<file path="config.mk">
export PLATFORM = asap7
export DESIGN_NAME = thermometer_encoder_5bit
export DESIGN_NICKNAME = d
export VERILOG_FILES = /design/src/rtl/thermometer_encoder_5bit.sv
export SDC_FILE = /design/constraint.sdc
export NUM_CORES = 1
export LEC_CHECK = 0
export BUFFER_PORTS_ARGS = -buffer_cell BUFx2_ASAP7_75t_R
export CAP_MARGIN = 15
export CORE_ASPECT_RATIO = 0.75
export CORE_UTILIZATION = 52
export CORNER = TC
export CTS_BUF_LIST = BUFx16f_ASAP7_75t_R
export DETAILED_ROUTE_END_ITERATION = 10
export PLACE_DENSITY = 0.77
export SLEW_MARGIN = 25
export SYNTH_ARGS = -nofsm -noshare
export SYNTH_HDL_FRONTEND = slang
export SYNTH_SLANG_ARGS = --single-unit
export TNS_END_PERCENT = 10
</file>
<file path="constraint.sdc">
# times in ps, capacitances in fF
create_clock -name clk -period 640 [get_ports clk]
set_clock_uncertainty 20 [all_clocks]
set_input_delay 128 -clock clk [delete_from_list [all_inputs] [get_ports clk]]
set_output_delay 128 -clock clk [all_outputs]
set_load 2 [all_outputs]
</file>
<file path="src/rtl/thermometer_encoder_5bit.sv">
// rtl/thermometer_encoder_5bit.sv - slew-limited binary-to-thermometer encoder for DCO tuning
module thermometer_encoder_5bit #(
  parameter int STEP       = 1,
  parameter int RESET_CODE = 16
) (
  input  logic        clk,
  input  logic        rst,
  input  logic [4:0]  code_in,
  input  logic        code_valid,
  output logic        code_ready,
  input  logic        hold,
  output logic [31:0] therm_out,
  output logic [4:0]  cur_code,
  output logic        busy,
  output logic        settled
);

  typedef enum logic [1:0] {
    IDLE = 2'd0,
    SLEW = 2'd1,
    DONE = 2'd2
  } state_t;

  localparam logic [4:0]        RST_CODE = 5'(RESET_CODE);
  localparam logic [4:0]        STEP_U   = 5'(STEP);
  localparam logic signed [6:0] STEP_S   = 7'(STEP);

  state_t            state;
  state_t            next_state;
  logic [4:0]        target_q;
  logic [4:0]        next_target;
  logic [4:0]        next_code;
  logic signed [6:0] diff;
  logic signed [6:0] mag;
  logic              accept;
  logic              close;

  // bit i is set exactly when i < c, so code 31 leaves bit 31 clear
  function automatic logic [31:0] therm_decode(input logic [4:0] c);
    logic [31:0] t;
    for (int i = 0; i < 32; i++) begin
      t[i] = (i < int'(c));
    end
    return t;
  endfunction

  // signed distance to target; 7 bits so the negation of -31 cannot wrap
  always_comb begin
    accept = code_valid && (state == IDLE);
    diff   = $signed({2'b00, target_q}) - $signed({2'b00, cur_code});
    mag    = (diff < 0) ? -diff : diff;
    close  = (mag <= STEP_S);
  end

  // state register plus code/target/thermometer registers, all on one edge
  always_ff @(posedge clk) begin
    if (rst) begin
      state     <= IDLE;
      cur_code  <= RST_CODE;
      therm_out <= therm_decode(RST_CODE);
      target_q  <= RST_CODE;
    end else begin
      state     <= next_state;
      cur_code  <= next_code;
      therm_out <= therm_decode(next_code);
      target_q  <= next_target;
    end
  end

  // next-state logic; hold only matters while slewing
  always_comb begin
    next_state = state;
    case (state)
      IDLE: begin
        if (accept) begin
          next_state = (code_in == cur_code) ? DONE : SLEW;
        end
      end
      SLEW: begin
        if (!hold && close) begin
          next_state = DONE;
        end
      end
      DONE:    next_state = IDLE;
      default: next_state = IDLE;
    endcase
  end

  // next code: snap to target when within one step, otherwise move one full step
  always_comb begin
    next_code   = cur_code;
    next_target = target_q;
    if (state == IDLE && accept) begin
      next_target = code_in;
    end
    if (state == SLEW && !hold) begin
      if (close) begin
        next_code = target_q;
      end else if (diff > 0) begin
        next_code = cur_code + STEP_U;
      end else begin
        next_code = cur_code - STEP_U;
      end
    end
  end

  // handshake and status outputs decoded from the state register
  always_comb begin
    code_ready = (state == IDLE);
    busy       = (state != IDLE);
    settled    = (state == DONE);
  end

endmodule

</file>
==> results of run 1 <==
-- synth_stat cells (3+ instances only) --
cell type and instances:
AO21x1 19, AND2x4 8, XOR2x2 9, OR2x2 11, NOR2x1 4, OR3x1 8
AO221x1 3, AO211x2 3, OA211x2 8, OR4x1 3, AOI21x1 3, OR3x2 3
BUFx6f 7, BUFx2 4, MAJx2 3, INVx2 4, NAND2x1 12, AO21x2 3
INVx1 42, AND2x2 14, DFFHQNx1 42, XNOR2x2 6, AND3x1 3, OA21x2 5
BUFx3 3
-- cells by family after synthesis --
group / synth area share
AND/OR/NAND/NOR: 0.208
other: 0.00130
flip-flops: 0.365
buffers and inverters: 0.122
AO/OA/AOI/OAI: 0.208
adder cells (fa/ha/maj): 0.0239
XOR/XNOR: 0.0716
-- layout by cell type (no fill, tap or decap), drive strengths merged, types with 3 or more instances in the layout --
cell type	netlist	final
NAND2	13	13
XOR2	9	9
OA211	8	8
AOI21	3	3
MAJ	3	3
XNOR2	6	6
OR4	3	3
AO221	3	3
AO21	22	22
DFFHQN	42	42
AND2	22	22
OA21	5	5
AO211	3	3
AND3	3	3
BUF	16	56
OR3	11	11
NOR2	5	5
OR2	11	11
INV	49	51
-- critical path: cells and delay by family, from the launching register on --
kind,cells,cell delay (ps)
xor+xnor,2,64
fa+ha+maj,2,65
flops,1,74
simple gates,4,129
compound gates,6,182
buf+inv,2,37
-- report_power, final --
part	leakage [nW]	internal, W	switching (W)
clock network	3.17	0.0000653	0.0000309
registers	9.17	0.0000971	0.00000767
logic	26.0	0.0000613	0.0000671
-- state kept, by name (all words and copies together), names as in the netlist --
| name | flops |
|---|---|
| cur_code | 4 |
| state | 2 |
| target_q | 5 |
| therm_out | 31 |
-- stage by stage --
step	util	total power, W	hold WS (ps)
after floorplan	-	0.000223	39.8
after global placement	0.593	0.000234	42.4
after detailed placement	0.593	0.000235	43.6
after CTS	0.625	0.000330	44.0
after global routing	0.625	0.000339	46.1
final	0.625	0.000329	43.6
-- worst max-delay path by stage --
stage | from | to | slack, ps | cells after the start
after floorplan | cur_code[0] | therm_out[29] | 60 | 20
after global placement | target_q[1] | therm_out[29] | 67 | 16
after detailed placement | target_q[1] | therm_out[29] | 56 | 16
after CTS | target_q[1] | therm_out[29] | 57 | 16
after global routing | target_q[1] | therm_out[29] | 34 | 16
final | target_q[1] | therm_out[29] | 52 | 16
-- cell type report --
cell class	count	area [µm²]
repair buffers	50	3.69
inverters	49	2.30
tie cells	1	0.0437
multi-input cells	149	17.2
well taps	50	1.46
fillers	303	23.4
clock inverters	2	0.117
flip-flops and latches	42	12.2
clock buffers	6	1.92
-- metal layers --
layer	vias to the layer above	routed length, µm	GRT usage
M7	-	0	0
M6	0	0	0
M5	0	21	0.0194
M4	33	62	0.0321
M3	148	275	0.147
M2	1138	230	0.166
M1	906	-	-
==> metrics.csv, run 1 <==
stage,metric,value,unit
status,status,"complete, no violations",
cells_and_area,areaGrowthSynthToFinish,16.0,%
worst_setup_path,crit_path_max_incr_delay,74,ps
timing,maxSlewViolCount,0,
placement,gp_congestion,0.544,
worst_setup_path,critPathLaunchType,register,
worst_setup_path,cp.required,647,ps
detailed_routing,viasPerCell,6.38,
synthesis,async_reset_ff_frac,0,
clocking,cts_sinks,42,
floorplan,core,62.3,µm²
worst_hold_path,hold_start,state[1],
placement,dp_slack,56.4,ps
timing,rsz0062_at_grt,no,
synthesis,synth_largest_area_cell,DFFHQNx1,
worst_setup_path,arrival,595,ps
synthesis,post_synth_main_area_contributors,"DFFHQNx1, INVx1, AO21x1",
floorplan,rows,25,
synthesis,synth_cell_types,46,
detailed_routing,drc,0,
worst_setup_path,worst-r2r-setup-slack,52,ps
floorplan,initial_core_util,0.539,
cells_and_area,diodes,0,
floorplan,die_h,8.96,µm
clocking,cts_tree,built,
placement,place_inst,341,
synthesis,netlist_area,33.6,µm²
worst_setup_path,reg2reg_depth,16,
clocking,cts.path.max_buffers,2,
placement,post_dp_cell_area,36.9,µm²
power,irDropWorstVdd,0.00245,V
synthesis,yosysWarnings,1,
timing,hold_viol,0,
global_route,grt_max_degree,17,
cells_and_area,nets,309,
synthesis,ys.flop_type,DFFHQNx1,
clocking,ctsHtreeMaxLevel,2,
worst_hold_path,hold_end,state[1],
run,maxCapViolCount,0,
worst_setup_path,cpMostUsedCell,FAx1,
worst_setup_path,path_class,register to register,
timing,slew_headroom,0.626,
worst_hold_path,hold_class,register to register,
timing,setup_slack,52.3,ps
timing,period_share,0.918,
power,power_per_cell_area,8450,nW/µm²
clocking,hold_buffers,0,
synthesis,syn_nets,268,
global_route,overflow,0,
synthesis,synthCells,257,
timing,tns,0,ps
detailed_routing,avgRoutedWirePerCell,1.69,µm
placement,numPortBuffers,47,
timing,setup_viol,0,
clocking,cts_buffers,5,
detailed_routing,routed_wl,589,µm
worst_setup_path,crit_slowest_cell,DFFHQNx1,
synthesis,synth_top_cell_area_share,0.365,
global_route,grt_util_all_layers,0.0751,
synthesis,ys_ff_latch,42,
detailed_routing,firstDrtPassIters,4,
timing,tightest_slew,120,ps
cells_and_area,drive_above_1_share,0.485,
worst_hold_path,hold_depth,1,
power,p_leak,38.3,nW
clocking,root_buffer,BUFx16f,
global_route,grt_first_pass_wirelength,957,µm
floorplan,dieArea,101,µm²
detailed_routing,drtIter0Drc,73,
worst_setup_path,rr_endpoint,therm_out[29],
clocking,clk_latency,41,ps
timing,timing.final.crit_period,588,ps
cells_and_area,fin_cells,349,
detailed_routing,ant_nets,0,
worst_setup_path,critPathMaxFanout,9,
placement,dp_hpwl,465,µm
floorplan,io_pins,49,
timing,fmax,1700,MHz
synthesis,syn_avg_cell_area,0.131,µm²
synthesis,ys_seq_area_frac,0.365,
detailed_routing,vias,2225,
global_route,grt_pass1_vias,2037,
clocking,cts_setup_buffers,0,
floorplan,die_w,11.3,µm
clocking,path_clk_slew,12,ps
worst_setup_path,crit_chain,INVx4 -> FAx1 -> XOR2x2 -> OR2x2 -> AO32x1 -> AOI211x1 -> AOI21x1 -> FAx1 -> INVx1 -> OR3x1 -> AO221x1 -> OA21x2 -> XNOR2x2 -> AO21x1 -> AND3x1 -> AND2x4,
worst_setup_path,crit_path_end_kind,register,
cells_and_area,fin_area,39.0,µm²
worst_setup_path,worstReg2RegStart,target_q[1],
clocking,cts_resized,0,
Power figures use the tool's default switching activity.
==> run 2, diff against run 1 <==
--- a/config.mk
+++ b/config.mk
@@ -5,14 +5,14 @@
 export SDC_FILE = /design/constraint.sdc
 export NUM_CORES = 1
 export LEC_CHECK = 0
-export BUFFER_PORTS_ARGS = -buffer_cell BUFx2_ASAP7_75t_R
 export CAP_MARGIN = 15
 export CORE_ASPECT_RATIO = 0.75
 export CORE_UTILIZATION = 52
 export CORNER = TC
 export CTS_BUF_LIST = BUFx16f_ASAP7_75t_R
 export DETAILED_ROUTE_END_ITERATION = 10
-export PLACE_DENSITY = 0.77
+export DONT_BUFFER_PORTS = 1
+export PLACE_DENSITY = 0.7
 export SLEW_MARGIN = 25
 export SYNTH_ARGS = -nofsm -noshare
 export SYNTH_HDL_FRONTEND = slang
==> run 2 against run 1 <==
Effect of this change: global-route usage shrank 0.33 points; worst hold slack lost 0.33 ps; wire length shrank 2.9%; non-clock buffer count shrank 47; first-iteration DRC count shrank 9.6%; critical path type unchanged; largest cell class unchanged; largest power group unchanged; highest routed layer unchanged.
==> metrics.csv, run 2 (synthesis gave the netlist of run 1 again) <==
stage,metric,value,unit,change
timing,slew_headroom,0.668,,+0.0422
placement,gp_congestion,0.565,,+3.8%
worst_setup_path,cp_top_family,compound AO/OA/AOI/OAI gates,,
global_route,grt_pass1_vias,1888,,-7.3%
clocking,cts_sinks,42,,unchanged
detailed_routing,drtIter0Drc,66,,-9.6%
clocking,hold_buffers,0,,unchanged
worst_setup_path,worst-r2r-setup-slack,55,ps,+3 ps
detailed_routing,routed_wl,572,µm,-2.9%
global_route,grt_first_pass_wirelength,904,µm,-5.5%
worst_setup_path,arrival,592,ps,-3 ps
clocking,cts_tree,built,,
worst_setup_path,cp.required,648,ps,about the same
worst_setup_path,critPathMaxFanout,9,,unchanged
detailed_routing,ant_nets,0,,unchanged
clocking,cts.path.max_buffers,2,,unchanged
floorplan,die_w,11.3,µm,unchanged
worst_hold_path,hold_start,state[1],,
clocking,clk_latency,40,ps,about the same
worst_setup_path,crit_path_end_kind,register,,
clocking,path_clk_slew,11,ps,about the same
worst_setup_path,cpMostUsedCell,FAx1,,
worst_setup_path,reg2reg_depth,16,,unchanged
timing,timing.final.crit_period,585,ps,-3.08 ps
cells_and_area,nets,262,,-15%
cells_and_area,largestRegisters,"therm_out x31, target_q x5, cur_code x4",,
placement,dp_hpwl,445,µm,-4.3%
timing,hold_viol,0,,unchanged
cells_and_area,regMostFlops,therm_out,,
cells_and_area,fin_cells,302,,-13%
clocking,cts_buffers,5,,unchanged
clocking,ctsHtreeMaxLevel,2,,unchanged
timing,tns,0,ps,unchanged
detailed_routing,drc,0,,unchanged
cells_and_area,largest_reg_flops,31,,unchanged
floorplan,io_pins,49,,unchanged
floorplan,dieArea,101,µm²,unchanged
worst_setup_path,rr_endpoint,therm_out[29],,
cells_and_area,final_cell_mix,"INVx1, DFFHQNx1, AO21x1, AND2x2, NAND2x1",,
global_route,overflow,0,,unchanged
cells_and_area,areaGrowthSynthToFinish,5.82,%,
floorplan,initial_core_util,0.539,,unchanged
clocking,cts_setup_buffers,0,,unchanged
run,maxCapViolCount,0,,unchanged
worst_hold_path,hold_end,state[1],,
floorplan,core,62.3,µm²,unchanged
placement,place_inst,294,,-14%
worst_setup_path,crit_path_max_incr_delay,74,ps,about the same
detailed_routing,viasPerCell,6.91,,+8.4%
timing,maxSlewViolCount,0,,unchanged
worst_setup_path,path_class,register to register,,
worst_setup_path,cp.buffers_inverters,2,,unchanged
floorplan,rows,25,,unchanged
global_route,grt_util_all_layers,0.0717,,-0.00331
clocking,cts_resized,0,,unchanged
cells_and_area,drive_above_1_share,0.385,,-0.100
floorplan,die_h,8.96,µm,unchanged
cells_and_area,layout_commonest_cell,INVx1,,
worst_setup_path,worstReg2RegStart,target_q[1],,
timing,period_share,0.913,,-0.00482
worst_setup_path,critPathLaunchType,register,,
worst_setup_path,crit_chain,INVx4 -> FAx1 -> XOR2x2 -> OR2x2 -> AO32x1 -> AOI211x1 -> AOI21x1 -> FAx1 -> INVx1 -> OR3x1 -> AO221x1 -> OA21x2 -> XNOR2x2 -> AO21x1 -> AND3x1 -> AND2x4,,
worst_setup_path,startpoint,target_q[1],,
worst_setup_path,crit_slowest_cell,DFFHQNx1,,
global_route,grt_max_degree,17,,unchanged
worst_hold_path,hold_class,register to register,,
power,power_per_cell_area,8970,nW/µm²,+6.1%
cells_and_area,diodes,0,,unchanged
status,status,"complete, no violations",,
detailed_routing,vias,2087,,-6.2%
power,p_leak,32.9,nW,-14%
timing,rsz0062_at_grt,no,,
timing,setup_viol,0,,unchanged
power,irDropWorstVdd,0.00272,V,+11%
placement,numPortBuffers,0,,-100%
clocking,root_buffer,BUFx16f,,
worst_hold_path,hold_depth,1,,unchanged
detailed_routing,firstDrtPassIters,3,,-1
detailed_routing,avgRoutedWirePerCell,1.89,µm,+12%
timing,tightest_slew,106,ps,-13.5 ps
timing,fmax,1710,MHz,+0.53%
==> run 2: cell types whose count changed in the layout (fill, tap and decap cells not counted) <==
cell,previous run,this run
BUFx2,47,0
INVx1,42,43
INVx2,6,4
INVx3,2,3
==> run 2: through the flow <==
stage	util	total power [W]	setup slack [ps]	area (µm²)	hold WS (ps)
finish	0.570	0.000319	55.4	35.5	43.3
global route	0.570	0.000328	36.9	35.5	44.7
CTS	0.570	0.000319	56.8	35.5	43.2
detailed placement	0.538	0.000224	57.4	33.5	41.9
global placement	0.538	0.000224	68.0	33.5	42.7
floorplan	-	0.000223	60.4	33.6	39.8
==> run 2: report_power, final <==
part / switching [W] / internal (W) / total (W)
clock: 0.0000314 / 0.0000654 / 0.0000968
sequential: 0.00000785 / 0.0000971 / 0.000105
combinational: 0.0000639 / 0.0000532 / 0.000117
total: 0.000103 / 0.000216 / 0.000319
==> run 2: area by class of cell <==
class | instances | area (µm²)
clock buffers | 6 | 1.92
multi-input cells | 149 | 17.2
well taps | 50 | 1.46
clock inverters | 2 | 0.117
fillers | 326 | 26.8
inverters | 49 | 2.30
tie cells | 1 | 0.0437
repair buffers | 3 | 0.262
flip-flops and latches | 42 | 12.2
==> run 2: routing by layer <==
layer	global-route usage	vias up	wire, µm
M1	-	811	-
M2	0.158	1127	222
M3	0.135	120	255
M4	0.0394	29	69
M5	0.0176	0	23
M6	0	0	0
M7	0	-	0
==> run 2: how the worst max path moves through the flow <==
stage | to | slack [ps] | depth (start not counted)
2_1_floorplan | therm_out[29] | 60 | 20
3_3_place_gp | therm_out[29] | 68 | 16
3_5_place_dp | therm_out[29] | 57 | 16
4_1_cts | therm_out[29] | 57 | 16
5_1_grt | therm_out[29] | 37 | 16
6_report | therm_out[29] | 55 | 16
==> run 3, diff against run 2 <==
--- a/config.mk
+++ b/config.mk
@@ -7,12 +7,12 @@
 export LEC_CHECK = 0
 export CAP_MARGIN = 15
 export CORE_ASPECT_RATIO = 0.75
-export CORE_UTILIZATION = 52
+export CORE_UTILIZATION = 55
 export CORNER = TC
 export CTS_BUF_LIST = BUFx16f_ASAP7_75t_R
 export DETAILED_ROUTE_END_ITERATION = 10
 export DONT_BUFFER_PORTS = 1
-export PLACE_DENSITY = 0.7
+export PLACE_DENSITY = 0.73
 export SLEW_MARGIN = 25
 export SYNTH_ARGS = -nofsm -noshare
 export SYNTH_HDL_FRONTEND = slang
==> constraint.sdc (replaced) <==
# times in ps, capacitances in fF
create_clock -name clk -period 680 [get_ports clk]
set_clock_uncertainty 20 [all_clocks]
set_input_delay 136 -clock clk [delete_from_list [all_inputs] [get_ports clk]]
set_output_delay 136 -clock clk [all_outputs]
set_load 2 [all_outputs]
==> run 3 against run 2 <==
Effect of this change: clock-buffer cell count fell by 1; power fell by 9.5%; cell count fell by 0.99%; wire length rose by 2.3%; highest routed layer unchanged.
==> metrics.csv, run 3 (synthesis gave the netlist of run 1 again) <==
stage,metric,value,unit,change
status,status,"complete, no violations",,
timing,slew_headroom,0.624,,-0.0441
clocking,cts_buffers,5,,unchanged
placement,dp_slack,92.2,ps,+34.9 ps
cells_and_area,largest_reg_flops,31,,unchanged
power,p_leak,32.2,nW,-2.1%
floorplan,rows,24,,-4.0%
clocking,cts.path.max_buffers,2,,unchanged
power,power_per_cell_area,8220,nW/µm²,-8.4%
global_route,grt_max_degree,17,,unchanged
clocking,cts_tree,built,,
timing,tns,0,ps,unchanged
worst_setup_path,path_class,register to register,,
clocking,path_clk_slew,11,ps,about the same
worst_setup_path,critPathMaxFanout,9,,unchanged
cells_and_area,fin_area,35.1,µm²,-1.2%
placement,numPortBuffers,0,,unchanged
power,finalPower,0.000289,W,-9.5%
timing,whs,43.2,ps,-0.138 ps
detailed_routing,avgRoutedWirePerCell,1.96,µm,+3.3%
cells_and_area,regMostFlops,therm_out,,
run,maxCapViolCount,0,,unchanged
timing,hold_viol,0,,unchanged
timing,period_share,0.866,,-0.0473
detailed_routing,vias,2101,,+0.67%
cells_and_area,areaGrowthSynthToFinish,4.56,%,
worst_setup_path,crit_path_end_kind,register,,
worst_setup_path,critPathLaunchType,register,,
floorplan,core,58.1,µm²,-6.8%
worst_hold_path,hold_class,register to register,,
timing,timing.final.crit_period,589,ps,+4.37 ps
floorplan,io_pins,49,,unchanged
detailed_routing,drc,0,,unchanged
placement,gp_congestion,0.584,,+3.3%
detailed_routing,viasPerCell,7.03,,+1.7%
worst_setup_path,worst-r2r-setup-slack,91,ps,+36 ps
timing,setup_viol,0,,unchanged
cells_and_area,drive_above_1_share,0.378,,-0.00643
cells_and_area,nets,261,,-0.38%
floorplan,dieArea,96.7,µm²,-4.4%
cells_and_area,final_cell_mix,"INVx1, DFFHQNx1, AO21x1, AND2x2, NAND2x1",,
timing,rsz0062_at_grt,no,,
global_route,grt_first_pass_wirelength,941,µm,+4.1%
floorplan,die_h,8.77,µm,-2.1%
timing,maxSlewViolCount,0,,unchanged
clocking,hold_buffers,0,,unchanged
global_route,grt_util_all_layers,0.0750,,+0.00327
clocking,clk_latency,40,ps,about the same
clocking,ctsHtreeMaxLevel,2,,unchanged
placement,post_dp_cell_area,33.4,µm²,-0.44%
clocking,root_buffer,BUFx16f,,
cells_and_area,fillCellCount,306,,-6.1%
cells_and_area,layout_commonest_cell,INVx1,,
placement,dp_hpwl,449,µm,+0.88%
clocking,cts_setup_buffers,0,,unchanged
detailed_routing,ant_nets,0,,unchanged
worst_setup_path,arrival,596,ps,+4 ps
timing,tightest_slew,120,ps,+14.1 ps
floorplan,initial_core_util,0.578,,+0.0394
global_route,grt_pass1_vias,1876,,-0.64%
global_route,overflow,0,,unchanged
detailed_routing,firstDrtPassIters,6,,+3
timing,fmax,1700,MHz,-0.74%
cells_and_area,largestRegisters,"therm_out x31, target_q x5, cur_code x4",,
timing,setup_slack,91.0,ps,+35.6 ps
power,irDropWorstVdd,0.00207,V,-24%
clocking,cts_sinks,42,,unchanged
detailed_routing,drtIter0Drc,48,,-27%
worst_setup_path,cp.required,687,ps,+39 ps
detailed_routing,routed_wl,585,µm,+2.3%
clocking,cts_resized,0,,unchanged
cells_and_area,diodes,0,,unchanged
floorplan,die_w,11.0,µm,-2.3%
## run 3: layout make-up
type / count / area [µm²] / share of cell area
Timing Repair Buffer: 2 / 0.175 / 0.00498
Tie cell: 1 / 0.0437 / 0.00125
Multi-Input combinational cell: 149 / 17.2 / 0.489
Inverter: 49 / 2.30 / 0.0656
Sequential cell: 42 / 12.2 / 0.349
Tap cell: 48 / 1.40 / 0.0399
Clock inverter: 3 / 0.160 / 0.00457
Clock buffer: 5 / 1.60 / 0.0457
## run 3: critical path, cell delays in order, from the launching register on
cell      delay (ps)
DFFHQNx1          76
INVx4             18
FAx1              34
XOR2x2            35
OR2x2             26
AO32x1            37
AOI211x1          26
AOI21x1           24
FAx1              32
INVx1             20
OR3x1             31
AO221x1           31
OA21x2            19
XNOR2x2           29
AO21x1            43
AND3x1            46
AND2x4            26
## run 3: power by group
group          internal [W]  switching (W)
Combinational     0.0000498      0.0000595
Clock             0.0000518      0.0000283
Sequential        0.0000914     0.00000771
Total              0.000193      0.0000956
## run 3: layer usage
metal  vias to the layer above  routed length, µm  track usage
M7                           -                  0            0
M6                           0                  0            0
M5                           0                 27       0.0201
M4                          35                 63       0.0328
M3                         122                257        0.134
M2                        1135                237        0.180
M1                         809                  -            -
## run 3: per-stage QoR
stage                     cells  utilization
final                       299        0.605
after detailed placement    291        0.574
after global routing        299        0.605
after floorplan             257            -
after CTS                   299        0.605
after global placement      291        0.574
## run 3: final timing paths
check                            startpoint            end  cells after the start
worst max register to register  target_q[1]  therm_out[29]                     16
worst min-delay path               state[1]       state[1]                      1
worst max-delay path            target_q[1]  therm_out[29]                     16
worst min register to register     state[1]       state[1]                      1
